===== config.mk =====
export PLATFORM = ihp-sg13g2
export DESIGN_NAME = rob_multiport
export DESIGN_NICKNAME = d
export VERILOG_FILES = /design/src/rtl/rob_multiport_pkg.sv /design/src/rtl/rob_commit_scan.sv /design/src/rtl/rob_multiport.sv
export SDC_FILE = /design/constraint.sdc
export NUM_CORES = 1
export LEC_CHECK = 0
export ABC_AREA = 1
export BUFFER_PORTS_ARGS = -buffer_cell sg13g2_buf_2
export CORE_ASPECT_RATIO = 1.75
export CORE_UTILIZATION = 51
export CTS_CLUSTER_SIZE = 5
export DETAILED_ROUTE_END_ITERATION = 10
export PLACE_DENSITY = 0.73
export REMOVE_ABC_BUFFERS = 1
export SETUP_SLACK_MARGIN = 0.02
export SLEW_MARGIN = 30
export SYNTH_ARGS = -nofsm -noshare
export SYNTH_HDL_FRONTEND = slang
export SYNTH_SLANG_ARGS = --single-unit

===== constraint.sdc =====
create_clock -name clk -period 2.47 [get_ports clk]
set_input_delay 0 -clock clk [delete_from_list [all_inputs] [get_ports clk]]
set_output_delay 0 -clock clk [all_outputs]
set_load 0.005 [all_outputs]

===== src/rtl/rob_multiport_pkg.sv =====
// Shared definitions for the multi-port reorder buffer.
//
// Core-level defaults, usable as macros by code that predates the package:
//   `PR_ADDR_W       physical register address width
//   `ROB_DATA_W      payload width: old-alias pair plus valid bit (2*`PR_ADDR_W+1)
//   `ROB_ELEMENTS    entry count
//   `ROB_PUSH_WIDTH  entries allocated per cycle
//   `ROB_POP_WIDTH   entries retired per cycle
//   `ROB_CMPLT_PORTS completion report ports (arith, mem, term)
// The package mirrors them as localparams for parameter defaults.

`ifndef PR_ADDR_W
`define PR_ADDR_W 5
`endif
`ifndef ROB_DATA_W
`define ROB_DATA_W (2*`PR_ADDR_W+1)
`endif
`ifndef ROB_ELEMENTS
`define ROB_ELEMENTS 16
`endif
`ifndef ROB_PUSH_WIDTH
`define ROB_PUSH_WIDTH 4
`endif
`ifndef ROB_POP_WIDTH
`define ROB_POP_WIDTH 3
`endif
`ifndef ROB_CMPLT_PORTS
`define ROB_CMPLT_PORTS 3
`endif

package rob_multiport_pkg;
    localparam int unsigned ROB_DATA_W_DEF  = `ROB_DATA_W;
    localparam int unsigned ROB_ELEMS_DEF   = `ROB_ELEMENTS;
    localparam int unsigned ROB_PUSH_W_DEF  = `ROB_PUSH_WIDTH;
    localparam int unsigned ROB_POP_W_DEF   = `ROB_POP_WIDTH;
    localparam int unsigned ROB_CMPLT_P_DEF = `ROB_CMPLT_PORTS;
endpackage


===== src/rtl/rob_commit_scan.sv =====
// Retire-window scan: counts the run of completed entries starting at head.
//
// Ports:
//   done_rot       in   done bits of the first POP_WIDTH entries from head (bit 0 = head)
//   count          in   current occupancy (0..ELEMENTS)
//   dout_valid_ct  out  leading-ones length, limited by count and POP_WIDTH

module rob_commit_scan #(
    parameter int unsigned POP_WIDTH = 3,
    parameter int unsigned IDX_W     = 4
) (
    input  logic [POP_WIDTH-1:0]       done_rot,
    input  logic [IDX_W:0]             count,
    output logic [$clog2(POP_WIDTH):0] dout_valid_ct
);
    localparam int unsigned CT_W  = $clog2(POP_WIDTH) + 1;
    localparam int unsigned PTR_W = IDX_W + 1;

    logic run;

    always_comb begin
        dout_valid_ct = '0;
        run           = 1'b1;
        for (int unsigned i = 0; i < POP_WIDTH; i++) begin
            // Done bits past the tail may be stale, so occupancy bounds the run.
            if (run && done_rot[i] && (PTR_W'(i) < count)) begin
                dout_valid_ct = dout_valid_ct + CT_W'(1);
            end else begin
                run = 1'b0;
            end
        end
    end
endmodule


===== src/rtl/rob_multiport.sv =====
// Parametrised reorder buffer: in-order allocation, out-of-order completion,
// in-order retirement with count-based handshakes.
//
// Optional feature macro: ROB_FLUSH_EN adds flush/flush_entry (tail squash).
//
// Ports:
//   clk, rst        clock, asynchronous active-low reset
//   din             PUSH_WIDTH payload lanes, lane 0 oldest
//   din_valid_ct    number of valid push lanes
//   din_ready_ct    min(PUSH_WIDTH, free entries), from registered state only
//   entry_nums      index lane i receives if pushed this cycle
//   dout            POP_WIDTH retiring payloads, lane 0 = head
//   dout_valid_ct   completed run length from head, capped at POP_WIDTH
//   dout_ready_ct   consumer capacity this cycle
//   completed       CMPLT_PORTS completing entry indices
//   cmplt_valid     per-port completion strobe
//   flush           squash everything younger than flush_entry (ROB_FLUSH_EN)
//   flush_entry     last surviving entry (ROB_FLUSH_EN)

module rob_multiport
    import rob_multiport_pkg::*;
#(
    parameter int unsigned DATA_WIDTH  = ROB_DATA_W_DEF,
    parameter int unsigned PUSH_WIDTH  = ROB_PUSH_W_DEF,
    parameter int unsigned POP_WIDTH   = ROB_POP_W_DEF,
    parameter int unsigned CMPLT_PORTS = ROB_CMPLT_P_DEF,
    parameter int unsigned ELEMENTS    = ROB_ELEMS_DEF,
    parameter int unsigned IDX_W       = $clog2(ELEMENTS)
) (
    input  logic                              clk,
    input  logic                              rst,
    input  logic [PUSH_WIDTH*DATA_WIDTH-1:0]  din,
    input  logic [$clog2(PUSH_WIDTH):0]       din_valid_ct,
    output logic [$clog2(PUSH_WIDTH):0]       din_ready_ct,
    output logic [PUSH_WIDTH*IDX_W-1:0]       entry_nums,
    output logic [POP_WIDTH*DATA_WIDTH-1:0]   dout,
    output logic [$clog2(POP_WIDTH):0]        dout_valid_ct,
    input  logic [$clog2(POP_WIDTH):0]        dout_ready_ct,
    input  logic [CMPLT_PORTS*IDX_W-1:0]      completed,
    input  logic [CMPLT_PORTS-1:0]            cmplt_valid
`ifdef ROB_FLUSH_EN
    ,
    input  logic                              flush,
    input  logic [IDX_W-1:0]                  flush_entry
`endif
);
    localparam int unsigned PTR_W = IDX_W + 1;
    localparam int unsigned PV_W  = $clog2(PUSH_WIDTH) + 1;
    localparam int unsigned PC_W  = $clog2(POP_WIDTH) + 1;

    // head/tail carry a wrap bit so count = tail - head spans 0..ELEMENTS.
    logic [PTR_W-1:0]      head, tail, tail_nxt;
    logic [PTR_W-1:0]      count, free_ct;
    logic [IDX_W-1:0]      head_idx, tail_idx;
    logic [ELEMENTS-1:0]   done, done_nxt;
    logic [DATA_WIDTH-1:0] ram [ELEMENTS];
    logic [POP_WIDTH-1:0]  done_rot;
    logic [PV_W-1:0]       push_ct;
    logic [PC_W-1:0]       pop_ct;
    logic [CMPLT_PORTS-1:0] cmp_ok;
    logic [IDX_W-1:0]      cmp_off;

    assign head_idx = head[IDX_W-1:0];
    assign tail_idx = tail[IDX_W-1:0];
    assign count    = tail - head;
    assign free_ct  = PTR_W'(ELEMENTS) - count;

    // Push credit ignores same-cycle retires.
    assign din_ready_ct = (free_ct >= PTR_W'(PUSH_WIDTH)) ? PV_W'(PUSH_WIDTH) : PV_W'(free_ct);

    always_comb begin
        entry_nums = '0;
        for (int unsigned i = 0; i < PUSH_WIDTH; i++) begin
            entry_nums[i*IDX_W +: IDX_W] = tail_idx + IDX_W'(i);
        end
    end

    always_comb begin
        dout     = '0;
        done_rot = '0;
        for (int unsigned i = 0; i < POP_WIDTH; i++) begin
            dout[i*DATA_WIDTH +: DATA_WIDTH] = ram[head_idx + IDX_W'(i)];
            done_rot[i]                      = done[head_idx + IDX_W'(i)];
        end
    end

    rob_commit_scan #(
        .POP_WIDTH (POP_WIDTH),
        .IDX_W     (IDX_W)
    ) u_scan (
        .done_rot      (done_rot),
        .count         (count),
        .dout_valid_ct (dout_valid_ct)
    );

`ifdef ROB_FLUSH_EN
    logic [IDX_W-1:0] flush_off;
    logic             flush_hit;
    logic [PTR_W-1:0] keep_ct;

    assign flush_off = flush_entry - head_idx;
    assign flush_hit = flush && ({1'b0, flush_off} < count);
    assign keep_ct   = {1'b0, flush_off} + PTR_W'(1);
`endif

    always_comb begin
        push_ct  = (din_valid_ct < din_ready_ct) ? din_valid_ct : din_ready_ct;
        pop_ct   = (dout_valid_ct < dout_ready_ct) ? dout_valid_ct : dout_ready_ct;
        tail_nxt = tail + PTR_W'(push_ct);
        cmp_ok   = '0;
        cmp_off  = '0;
        for (int unsigned p = 0; p < CMPLT_PORTS; p++) begin
            // Occupancy is judged by distance from the pre-edge head.
            cmp_off   = completed[p*IDX_W +: IDX_W] - head_idx;
            cmp_ok[p] = cmplt_valid[p] && ({1'b0, cmp_off} < count);
`ifdef ROB_FLUSH_EN
            if (flush_hit && ({1'b0, cmp_off} >= keep_ct)) begin
                cmp_ok[p] = 1'b0;
            end
`endif
        end
`ifdef ROB_FLUSH_EN
        if (flush_hit) begin
            push_ct  = '0;
            tail_nxt = head + keep_ct;
            if (PTR_W'(pop_ct) > keep_ct) begin
                pop_ct = PC_W'(keep_ct);
            end
        end
`endif
    end

    // Sets before clears: a completion landing on a retiring entry must not
    // leave a stale done bit behind; pushes always start an entry clean.
    always_comb begin
        done_nxt = done;
        for (int unsigned p = 0; p < CMPLT_PORTS; p++) begin
            if (cmp_ok[p]) begin
                done_nxt[completed[p*IDX_W +: IDX_W]] = 1'b1;
            end
        end
        for (int unsigned i = 0; i < POP_WIDTH; i++) begin
            if (PC_W'(i) < pop_ct) begin
                done_nxt[head_idx + IDX_W'(i)] = 1'b0;
            end
        end
        for (int unsigned i = 0; i < PUSH_WIDTH; i++) begin
            if (PV_W'(i) < push_ct) begin
                done_nxt[tail_idx + IDX_W'(i)] = 1'b0;
            end
        end
    end

    always_ff @(posedge clk or negedge rst) begin
        if (!rst) begin
            head <= '0;
            tail <= '0;
            done <= '0;
        end else begin
            head <= head + PTR_W'(pop_ct);
            tail <= tail_nxt;
            done <= done_nxt;
        end
    end

    // Payload storage is not reset; occupancy alone decides what is live.
    always_ff @(posedge clk) begin
        for (int unsigned i = 0; i < PUSH_WIDTH; i++) begin
            if (PV_W'(i) < push_ct) begin
                ram[tail_idx + IDX_W'(i)] <= din[i*DATA_WIDTH +: DATA_WIDTH];
            end
        end
    end
endmodule


# Word level (Yosys, flattened, before mapping)
# Memories as Yosys holds them, arrays and structs flattened.
# Index checks and enable logic that the tools add are counted.
[classes] mux=52 n_reduce_logical=18 n_shift=0 n_mul=0 n_eq_ne=0 n_addsub=14 n_bitwise=17 n_div=0 n_lt_le_gt_ge=36
[op_table] cell="$mux 16" n=10
[op_table] cell="$and 16x16->16" n=7
[op_table] cell="$not 16->16" n=7
[op_table] cell="$lt 4x5->1 const B" n=10
[op_table] cell="$or 16x16->16" n=3
[op_table] cell="$demux 1 s4" n=10
[op_table] cell="$ge 4x1->1 const B" n=10
[op_table] cell="$mux 1" n=24
[op_table] cell="$logic_and 1x1->1" n=18
[op_table] cell="$lt 4x5->1" n=3
[op_table] cell="$mux 3" n=5
[op_table] cell="$add 4x2->4 const B" n=3
[op_table] cell="$bmux 1 s4" n=3
[op_table] cell="$lt 1x3->1 const A" n=4
[op_table] cell="$sub 4x4->4" n=3
[op_table] cell="$add 5x3->5" n=2
[op_table] cell="$lt 1x5->1 const A" n=2
[op_table] cell="$lt 2x3->1 const A" n=3
[op_table] cell="$add 4x1->4 const B" n=2
[op_table] cell="$add 3x1->3 const B" n=2
[op_table] cell="$lt 3x3->1" n=2
[op_table] cell="$ge 5x3->1 const B" n=1
[op_table] cell="$lt 2x5->1 const A" n=1
[op_table] cell="$sub 5x5->5" n=1
[op_table] cell="$sub 5x5->5 const A" n=1
[word_totals] latch_bits=0 mem_count=1 output_inout_bits=55 register_bits=26 mem_bits_rw=176 inputBits=67 elab_cells=141 romBits=0
[mem_list] name="ram" depth=16 width=11 read_ports=3 rd_clocked_by_memory_dff=0 write_ports=4 line_no="rob_multiport.sv:56" source="logic [DATA_WIDTH-1:0] ram [ELEMENTS];"

# Depth between registers and ports, before layout
# Gate-level depths: netlist of the first run.
[logic_depth] ltp_word=26 depth_mapped=30

# Cells and area by module
# A second synthesis of the first run with hierarchy kept.
[hier_totals] cells_unflattened=3271 area_unflattened_um2=36484.3
[modules_own_cells] mod="rob_multiport" seq_area_each_um2=9895.7 cells_each=3254 area_per_inst_um2=36337.3 n_inst=1
[modules_own_cells] mod="rob_commit_scan" seq_area_each_um2=0.0 cells_each=17 area_per_inst_um2=147.0 n_inst=1

# Worst setup path before layout of the first run
# No wires, ideal clock.
[synth_timing] path_kind="register to register" startpoint="register head[0]" endpoint="register done[9]" path_slack_ps=327 stages_incl_launch_ff=25 arrival_ps=2025 required_time_ps=2352 synth_period_minus_slack_ps=2143 path_cell_list="dfrbpq_1 > buf_16 > nand2_2 > a21oi_2 > nor2_2 > nor3_1 > nor2_2 > buf_8 > nor3_2 > nand2_2 > nand2_2 > inv_4 > nor2_2 > nor2_2 > nand2_2 > nand3_1 > nand2_2 > nand2_2 > buf_4 > buf_16 > nand2_2 > inv_4 > nor3_2 > buf_8 > and3_1"
[synth_via] word_cells_on_any_way=84
[synth_lines] element="from (decl)" line_no="rob_multiport.sv:52" source="logic [PTR_W-1:0] head, tail, tail_nxt;"
[synth_lines] element="from (signal assigned)" line_no="rob_multiport.sv:160" source="head <= head + PTR_W'(pop_ct);"
[synth_lines] element="$sub 5x5->5 (*)" line_no="rob_multiport.sv:65" source="assign count = tail - head;"
[synth_lines] element="$sub 5x5->5 (*)" line_no="rob_multiport.sv:66" source="assign free_ct = PTR_W'(ELEMENTS) - count;"
[synth_lines] element="$ge 5x3->1" line_no="rob_multiport.sv:69" source="assign din_ready_ct = (free_ct >= PTR_W'(PUSH_WIDTH)) ? PV_W'(PUSH_WIDTH) : PV_W'(free_ct);"
[synth_lines] element="$mux 3 (*)" line_no="rob_multiport.sv:69"
[synth_lines] element="via din_ready_ct[2]" line_no="rob_multiport.sv:34" source="output logic [$clog2(PUSH_WIDTH):0] din_ready_ct,"
[synth_lines] element="$lt 3x3->1" line_no="rob_multiport.sv:107" source="push_ct = (din_valid_ct < din_ready_ct) ? din_valid_ct : din_ready_ct;"
[synth_lines] element="$mux 3 (*)" line_no="rob_multiport.sv:107"
[synth_lines] element="$lt 1x3->1" line_no="rob_multiport.sv:148" source="if (PV_W'(i) < push_ct) begin"
[synth_lines] element="$mux 16" line_no="rob_multiport.sv:148"
[synth_lines] element="$and 16x16->16 (no line)"
[synth_lines] element="$mux 16" line_no="rob_multiport.sv:148"
[synth_lines] element="$and 16x16->16 (no line)"
[synth_lines] element="$mux 16" line_no="rob_multiport.sv:148"
[synth_lines] element="$and 16x16->16 (no line)"
[synth_lines] element="$mux 16 (*)" line_no="rob_multiport.sv:148"
[synth_lines] element="via done_nxt[9]" line_no="rob_multiport.sv:55" source="logic [ELEMENTS-1:0] done, done_nxt;"
[synth_lines] element="to (signal assigned)" line_no="rob_multiport.sv:162" source="done <= done_nxt;"
[synth_lines] element="to (decl)" line_no="rob_multiport.sv:55"
# Mark *: on every way through the listed nets, which the timed path passes. The rest lies on a longest branch. The select of a mux whose other input is x is not followed.

==> results of run 1 <==
[kinds of logic after synthesis]
logic type | share of synthesized area
xor+xnor | 0.0131
compound gates | 0.146
flops | 0.264
mux | 0.0348
buf+inv | 0.114
other cells | 0.000387
simple gates | 0.429
[worst max-delay path, stage by stage (launching register included)]
cell and delay (ns):
dfrbpq_2 0.24, buf_2 0.10, nor2_2 0.04, o21ai_1 0.09, nand2_1 0.06, nand2_1 0.05
nand2_2 0.08, nand2_2 0.06, nand2_2 0.06, nand2_2 0.06, nand2_2 0.07, nor2_2 0.11
buf_2 0.11, inv_2 0.02, a22oi_1 0.11, buf_8 0.13, nand2b_2 0.13, buf_8 0.11
buf_16 0.08, and2_1 0.09, nor3_2 0.05, buf_8 0.09, buf_8 0.07, nand3b_1 0.21
nand2_1 0.08
[power breakdown]
group	total, W	switching (W)	internal, W
clock network	0.00473	0.00135	0.00337
logic	0.0180	0.0106	0.00741
registers	0.00811	0.00132	0.00679
[stage by stage]
step | util | cells
floorplan | - | 3108
global placement | 0.558 | 3725
detailed placement | 0.558 | 3725
CTS | 0.596 | 3793
global route | 0.627 | 3858
finish | 0.627 | 3858
[routing by layer]
metal	vias up	share of wire
Metal2	12000	0.42
Metal5	-	0.0021
Metal1	12100	-
Metal4	117	0.25
Metal3	2642	0.33
[final cells by class]
type / instances / share of cell area
multi-input cells: 2587 / 0.522
flip-flops and latches: 202 / 0.218
inverters: 142 / 0.0200
clock buffers: 58 / 0.0573
tie cells: 177 / 0.0282
repair buffers: 692 / 0.155
[repair_timing]
| item | 4_1_cts | 5_1_grt |
|---|---|---|
| endpoints found under the hold margin | 2 | 0 |
| resized for setup | 39 | 339 |
| hold buffers | 2 | 0 |
| pin swaps | 5 | 79 |
| endpoints found under the setup margin | 140 | 210 |
| setup buffers | 8 | 71 |
[path summary, 6_finish.rpt]
path | depth (start not counted) | end
worst max-delay path | 24 | ram[11][0]$_DFFE_PP_
worst min-delay path | 5 | ram[13][9]$_DFFE_PP_
worst max register to register | 24 | ram[11][0]$_DFFE_PP_
worst min register to register | 1 | head[4]$_DFF_PN0_
max in group asynchronous | 5 | done[13]$_DFF_PN0_
min in group asynchronous | 2 | head[0]$_DFF_PN0_
[sequential cells by signal, summed over array words and instances (netlist names)]
signal,flops
done,16
ram,176
tail,5
head,5
[synthesized netlist by cell type, types with 9 or more instances]
| library cell | instances | share of area |
|---|---|---|
| a221oi_1 | 52 | 0.020 |
| o21ai_1 | 240 | 0.058 |
| inv_1 | 116 | 0.017 |
| a21oi_1 | 103 | 0.025 |
| a22oi_1 | 138 | 0.040 |
| inv_2 | 11 | 0.0021 |
| nor2_2 | 17 | 0.0049 |
| xnor2_1 | 23 | 0.0089 |
| nor3_1 | 23 | 0.0056 |
| nor3_2 | 9 | 0.0039 |
| nand3_1 | 429 | 0.10 |
| nor4_1 | 10 | 0.0029 |
| dfrbpq_1 | 202 | 0.26 |
| xor2_1 | 11 | 0.0043 |
| nand2b_1 | 29 | 0.0070 |
| nand2_2 | 96 | 0.028 |
| mux2_1 | 72 | 0.035 |
| nand2_1 | 977 | 0.19 |
| inv_4 | 14 | 0.0041 |
| nor2b_1 | 39 | 0.0094 |
| nand3b_1 | 77 | 0.026 |
| buf_8 | 25 | 0.016 |
| buf_1 | 234 | 0.045 |
| nor2_1 | 193 | 0.037 |
| buf_2 | 78 | 0.019 |
| and2_1 | 21 | 0.0051 |
| buf_4 | 18 | 0.0070 |
[layout by cell type, fill, tap and decap left out, types with 17 or more instances in the layout]
master / Yosys / routed
tiehi: 1 / 176
nand2b_1: 29 / 28
inv_2: 11 / 20
buf_1: 234 / 353
a22oi_1: 138 / 138
buf_16: 3 / 70
nor2_1: 193 / 165
nor2_2: 17 / 45
inv_1: 116 / 105
mux2_1: 72 / 72
buf_2: 78 / 242
nand2_1: 977 / 916
xnor2_1: 23 / 23
a21oi_1: 103 / 101
nor3_1: 23 / 22
nand3b_1: 77 / 77
nand2_2: 96 / 157
buf_8: 25 / 53
o21ai_1: 240 / 240
and2_1: 21 / 20
a221oi_1: 52 / 52
nand3_1: 429 / 429
nor2b_2: 2 / 17
nor2b_1: 39 / 24
buf_4: 18 / 30
dfrbpq_1: 202 / 197
==> results.cfg, run 1 <==
[status]
status = complete, no violations

[layout]
finalInstanceArea_mm2 = 0.0455
final_nets = 3919
insertedDiodeCount = 0
multi_input_area_mm2 = 0.0238
drive_gt1_frac = 0.175
nFillCells = 4000
register_area_mm2 = 0.00990
area_growth_pct = 21.2

[global_routing]
busiest_layer = Metal2
grtUsagemetal4 = 0.0981
antenna_found_initial = 0
gr-usage-metal3 = 0.195
globalRouteTotalUtil = 0.172
grt_overflow = 0
grt_pass1_vias = 23600
use_metal2 = 0.431
grt_max_degree = 9
grt_pass1_wl_um = 180000

[routing]
routed_wl_um = 128000
metal2_length_um = 53700
via_per_inst = 6.95
drt_iter0_drc = 3095
num_vias = 26800
drc = 0
ant_nets = 0
dr_wl_metal3_um = 42300
routed-wl-metal4_um = 31900
routedWlPerCell_um = 33.2
drt_pass1_iterations = 5

[setup_path]
crit_path_end_kind = register
critical_path_class = register to register
crit_start = tail[1]$_DFF_PN0_
crit_required_ns = 2.63
cp_data_arrival_time_ns = 2.58
path_max_fanout = 8
r2r_slack_ns = 0.05
critPathLaunchType = register
r2r_start = tail[1]$_DFF_PN0_

[floorplan]
boundaryPins = 122
tap_cells = 0
die_h_um = 394
initial_core_util = 0.517
dieArea_mm2 = 0.0946
die-width_um = 240
core_mm2 = 0.0727
placementRows = 94

[timing]
layout_setup_ws_ns = 0.0540
final.period_utilization = 0.978
fin_skew_ns = 0.0128
grt_setup_unrepaired = yes
maxSlewViolCount = 0
drv_fanout = 0
hold_ws_ns = 0.0452
worst_pin_slew_ns = 0.662
hold_viol = 0
finalSetupTns_ns = 0
slew_headroom = 0.736
period_minus_slack_ns = 2.42
finalSetupViolCount = 0
fmax_mhz = 414

[placed_design]
port_buffers = 120
dp_hpwl_um = 106000
dpl-instance-area_mm2 = 0.0405
gp_congestion = 0.682
dp_slack_ns = -0.145

[clock_network]
cts_max_level = 3
cts_sinks = 202
cts.clk_slew.worst_paths_ns = 0.02
clockBufferDepth = 3
numCtsBuffers = 50
clkLatencyLatePin_ns = 0.29
root_buffer = buf_16
cts_tree = done

[flow_run]
maxCapViolations = 0

[synthesis]
ys.flop_type = dfrbpq_1
ys_warn_count = 1
syn_area_per_cell_um2 = 11.4
netlist-cell-type-count = 38
ys_seq_area_frac = 0.264
synth-seq-cells = 202
netlist_instances = 3291
synth_area_mm2 = 0.0376

[hold_path]
hold_start = din[31]
min_path_type = primary input to register

[pwr]
ir_drop_uv = 17400
p_leak_nw = 1970
finalPower_w = 0.0308
p_per_area_mw_per_mm2 = 677
Power figures use the tool's default switching activity.
==> run 2: changes to the inputs <==
--- a/config.mk
+++ b/config.mk
@@ -7,7 +7,7 @@
 export LEC_CHECK = 0
 export ABC_AREA = 1
 export BUFFER_PORTS_ARGS = -buffer_cell sg13g2_buf_2
-export CORE_ASPECT_RATIO = 1.75
+export CORE_ASPECT_RATIO = 0.75
 export CORE_UTILIZATION = 51
 export CTS_CLUSTER_SIZE = 5
 export DETAILED_ROUTE_END_ITERATION = 10
==> results.cfg, run 2 (synthesized netlist as in run 1, its figures left out) <==
[routing]
ant_nets = 0
routed_wl_um = 127000
drt_iter0_drc = 2769
drc = 0
num_vias = 26400
via_per_inst = 6.79
drt_pass1_iterations = 5
routedWlPerCell_um = 32.5

[pwr]
swShare = 0.428
finalPower_w = 0.0312
switching_power_w = 0.0133
p_per_area_mw_per_mm2 = 675
p_leak_nw = 1940
ir_drop_uv = 19300
pwr-share-comb = 0.596
seqPwrFrac = 0.252
clockPowerShare = 0.152
p_int_w = 0.0178

[timing]
slew_headroom = 0.831
worst_pin_slew_ns = 0.424
period_minus_slack_ns = 2.47
finalSetupViolCount = 0
fmax_mhz = 406
grt_setup_unrepaired = yes
fin_skew_ns = 0.00684
final.period_utilization = 0.998
drv_fanout = 0
hold_ws_ns = 0.0409
finalSetupTns_ns = 0
maxSlewViolCount = 0
hold_viol = 0

[setup_path]
path_max_fanout = 8
cpPeakStageDelay_ns = 0.22
path_delay_family = simple AND/OR/NAND/NOR gates
crit_slowest_cell = dfrbpq_2
path_buf_inv = 9
critical_path_class = register to register
crit_path_end_kind = register
crit_required_ns = 2.62
crit_top_cell = nand2_2
critPathLaunchType = register
cp_data_arrival_time_ns = 2.62

[global_routing]
grtUsagemetal4 = 0.0220
grt_pass1_vias = 23800
grt_pass1_wl_um = 181000
gr-usage-metal3 = 0.288
antenna_found_initial = 0
globalRouteTotalUtil = 0.167
busiest_layer = Metal2
use_metal2 = 0.361
grt_max_degree = 9
grt_overflow = 0

[layout]
largest_reg_flops = 176
final_nets = 3958
final_cell_mix = nand2_1 (914), nand3_1 (429), buf_1 (401)
reg.largest.list = ram x176, done x16
area_growth_pct = 22.9
final_cell_count_no_fill = 3897
mostFrequentLayoutCell = nand2_1
insertedDiodeCount = 0
largest_register = ram
nFillCells = 3819
drive_gt1_frac = 0.174

[placed_design]
placedCellCount = 3744
port_buffers = 120
dp_hpwl_um = 102000
gp_congestion = 0.616

[floorplan]
boundaryPins = 122
die_h_um = 270
initial_core_util = 0.520
placementRows = 61
core_mm2 = 0.0722
tap_cells = 0
die-width_um = 348
dieArea_mm2 = 0.0941

[clock_network]
cts_tree = done
root_buffer = buf_16
clockBufferDepth = 3
cts_max_level = 3
cts.clk_slew.worst_paths_ns = 0.02
clkLatencyLatePin_ns = 0.28
cts_sinks = 202
numCtsBuffers = 50

[flow_run]
maxCapViolations = 0

[hold_path]
min_path_type = primary input to register

[status]
status = complete, no violations
## run 2: cell types whose count changed in the layout (fill, tap and decap cells not counted), sizes merged
cell and delta:
buf +36, dlygate4sd3 +3
## run 2: cell type report
type | count | area [um^2] | area share
multi-input cells | 2587 | 23900 | 0.517
flip-flops and latches | 202 | 9910 | 0.215
repair buffers | 731 | 7550 | 0.164
clock buffers | 58 | 2610 | 0.0565
tie cells | 177 | 1280 | 0.0278
inverters | 142 | 943 | 0.0204
## run 2: path summary, 6_finish.rpt
kind / from / to / slack, ns / cells after the start
hold reg to reg: head[4]$_DFF_PN0_ / head[4]$_DFF_PN0_ / 0.30 / 1
min in group asynchronous: rst / head[2]$_DFF_PN0_ / 0.36 / 2
hold / removal: din[40] / ram[13][7]$_DFFE_PP_ / 0.04 / 5
max in group asynchronous: rst / done[14]$_DFF_PN0_ / 1.61 / 4
setup / recovery: tail[2]$_DFF_PN0_ / ram[15][8]$_DFFE_PP_ / 0.005 / 27
setup reg to reg: tail[2]$_DFF_PN0_ / ram[15][8]$_DFFE_PP_ / 0.005 / 27
## run 2: through the flow
| step | util | area (um^2) | worst slack (ns) |
|---|---|---|---|
| after floorplan | - | 35400 | -4.78 |
| after global placement | 0.565 | 40800 | -0.443 |
| after global routing | 0.640 | 46200 | -0.181 |
| after CTS | 0.605 | 43700 | 0.0201 |
| after detailed placement | 0.565 | 40800 | -0.403 |
| final | 0.640 | 46200 | 0.00480 |
## run 2: worst min-delay path, stage by stage
cell and delay, ns:
buf_2 0.08, nor2_1 0.07, nor2_1 0.05, nand2_1 0.03
nand2_1 0.04
## run 2: power groups by stage
stage / combinational [W] / sequential (W) / clock [W]
final: 0.0186 / 0.00785 / 0.00474
after CTS: 0.0160 / 0.00780 / 0.00472
after global routing: 0.0198 / 0.00797 / 0.00486
after floorplan: 0.00907 / 0.00752 / 0
after global placement: 0.0153 / 0.00776 / 0
after detailed placement: 0.0157 / 0.00781 / 0
## run 2: per-layer routing
layer | vias to the layer above | part of all wire | wire [um]
Metal3 | 2246 | 0.46 | 58900
Metal5 | - | 0.015 | 1970
Metal2 | 11900 | 0.40 | 51100
Metal4 | 192 | 0.12 | 14900
Metal1 | 12100 | - | -
## run 2: repair_timing
| item | 4_1_cts | 5_1_grt |
|---|---|---|
| hold buffers | 5 | 0 |
| resized for setup | 38 | 338 |
| endpoints found under the setup margin | 162 | 217 |
| pin swaps | 9 | 106 |
| setup buffers | 11 | 90 |
| endpoints found under the hold margin | 10 | 0 |
==> run 3: changes to the inputs <==
--- a/config.mk
+++ b/config.mk
@@ -11,6 +11,7 @@
 export CORE_UTILIZATION = 51
 export CTS_CLUSTER_SIZE = 5
 export DETAILED_ROUTE_END_ITERATION = 10
+export GPL_TIMING_DRIVEN = 0
 export PLACE_DENSITY = 0.73
 export REMOVE_ABC_BUFFERS = 1
 export SETUP_SLACK_MARGIN = 0.02
==> results.cfg, run 3 (synthesized netlist as in run 1, its figures left out) <==
[status]
status = finished with violations
violations = negative setup slack

[timing]
hold_viol = 0
layout_setup_ws_ns = -0.650
hold_ws_ns = 0.0481
slew_headroom = 0.721
drv_fanout = 0
finalSetupTns_ns = -95.99
final.period_utilization = 1.26
finalSetupViolCount = 211
grt_setup_unrepaired = yes
fin_skew_ns = 0.00880
period_minus_slack_ns = 3.12
fmax_mhz = 320
worst_pin_slew_ns = 0.700
maxSlewViolCount = 0

[layout]
insertedDiodeCount = 0
area_growth_pct = 38.4
drive_gt1_frac = 0.222
nFillCells = 3112
largest_register = ram
mostFrequentLayoutCell = nand2_1
register_area_mm2 = 0.00991
multi_input_area_mm2 = 0.0241
largest_reg_flops = 176
final_nets = 4147
reg.largest.list = ram x176, done x16
final_cell_mix = nand2_1 (873), nand3_1 (429), buf_1 (428)
finalInstanceArea_mm2 = 0.0520
final_core_util = 0.720

[placed_design]
dpl-instance-area_mm2 = 0.0402
gp_congestion = 0.595
port_buffers = 120
dp_hpwl_um = 124000

[setup_path]
r2r_slack_ns = -0.65
crit_path_end_kind = register
path_delay_family = buffers and inverters
crit_path_end = ram[8][3]$_DFFE_PP_
crit_slowest_cell = dfrbpq_2
r2r_start = tail[2]$_DFF_PN0_
r2r-end = ram[8][3]$_DFFE_PP_
critical_path_class = register to register
rr_worst_depth = 26
path_buf_inv = 13
critPathLaunchType = register
worstSetupPathDepth = 26
crit_start = tail[2]$_DFF_PN0_
cp_data_arrival_time_ns = 3.28
crit_required_ns = 2.63
cpPeakStageDelay_ns = 0.22
path_max_fanout = 8

[clock_network]
cts_max_level = 3
numCtsBuffers = 50
cts_sinks = 202
root_buffer = buf_16
cts_tree = done
cts.clk_slew.worst_paths_ns = 0.02
clkLatencyLatePin_ns = 0.28
clockBufferDepth = 3

[floorplan]
boundaryPins = 122
die_h_um = 270
tap_cells = 0
die-width_um = 348
initial_core_util = 0.520
dieArea_mm2 = 0.0941
placementRows = 61
core_mm2 = 0.0722

[routing]
drt_iter0_drc = 5992
dr_wl_metal3_um = 68400
metal2_length_um = 59100
num_vias = 32300
routed_wl_um = 186000
drt_pass1_iterations = 10
routedWlPerCell_um = 45.5
drc = 0
via_per_inst = 7.91
ant_nets = 0
routed-wl-metal4_um = 46300

[pwr]
ir_drop_uv = 45300
p_leak_nw = 1790
p_per_area_mw_per_mm2 = 754

[global_routing]
use_metal2 = 0.470
grt_overflow = 0
antenna_found_initial = 0
gr-usage-metal3 = 0.347
busiest_layer = Metal2
grt_pass1_wl_um = 234000
grt_max_degree = 9
grtUsagemetal4 = 0.0939
globalRouteTotalUtil = 0.227
grt_pass1_vias = 27000

[hold_path]
min_path_type = primary input to register

[flow_run]
maxCapViolations = 0
run 3: area by class of cell:
| class | count | area share |
|---|---|---|
| repair buffers | 920 | 0.245 |
| inverters | 142 | 0.0246 |
| clock buffers | 58 | 0.0502 |
| flip-flops and latches | 202 | 0.191 |
| tie cells | 177 | 0.0247 |
| multi-input cells | 2587 | 0.464 |
run 3: layer usage:
metal,share of wire,vias up
Metal1,-,12500
Metal2,0.32,13700
Metal3,0.37,4928
Metal4,0.25,1218
Metal5,0.065,-
run 3: how the worst min path moves through the flow:
stage,startpoint,end,cells past startpoint
global route,din[32],ram[8][10]$_DFFE_PP_,5
floorplan,rst,done[0]$_DFF_PN0_,0
finish,din[41],ram[13][8]$_DFFE_PP_,5
detailed placement,head[4]$_DFF_PN0_,head[4]$_DFF_PN0_,1
global placement,head[4]$_DFF_PN0_,head[4]$_DFF_PN0_,1
CTS,din[32],ram[8][10]$_DFFE_PP_,5
run 3: tightest hold or removal path, stage by stage:
cell	delay, ns
buf_2	0.09
nor2_1	0.07
nor2_1	0.05
nand2_2	0.04
nand2_1	0.04
run 3: what timing repair did:
| action | CTS | global route |
|---|---|---|
| endpoints found under the hold margin | 8 | 0 |
| setup endpoints to repair | 240 | 221 |
| pin swaps | 70 | 105 |
| resized for setup | 742 | 320 |
| setup buffers | 224 | 114 |
| hold buffers | 6 | 0 |
run 3: power breakdown:
part | switching, W | internal (W) | total, W
Sequential | 0.000977 | 0.00678 | 0.00776
Combinational | 0.0152 | 0.0114 | 0.0266
Clock | 0.00144 | 0.00337 | 0.00482
Total | 0.0176 | 0.0216 | 0.0392
run 3: per-stage QoR:
stage | setup slack [ns] | total power, W | std cells
floorplan | -4.78 | 0.0166 | 3108
global placement | -9.39 | 0.0220 | 3228
detailed placement | -3.14 | 0.0242 | 3734
CTS | -0.401 | 0.0339 | 3991
global route | -0.742 | 0.0398 | 4086
finish | -0.650 | 0.0392 | 4086
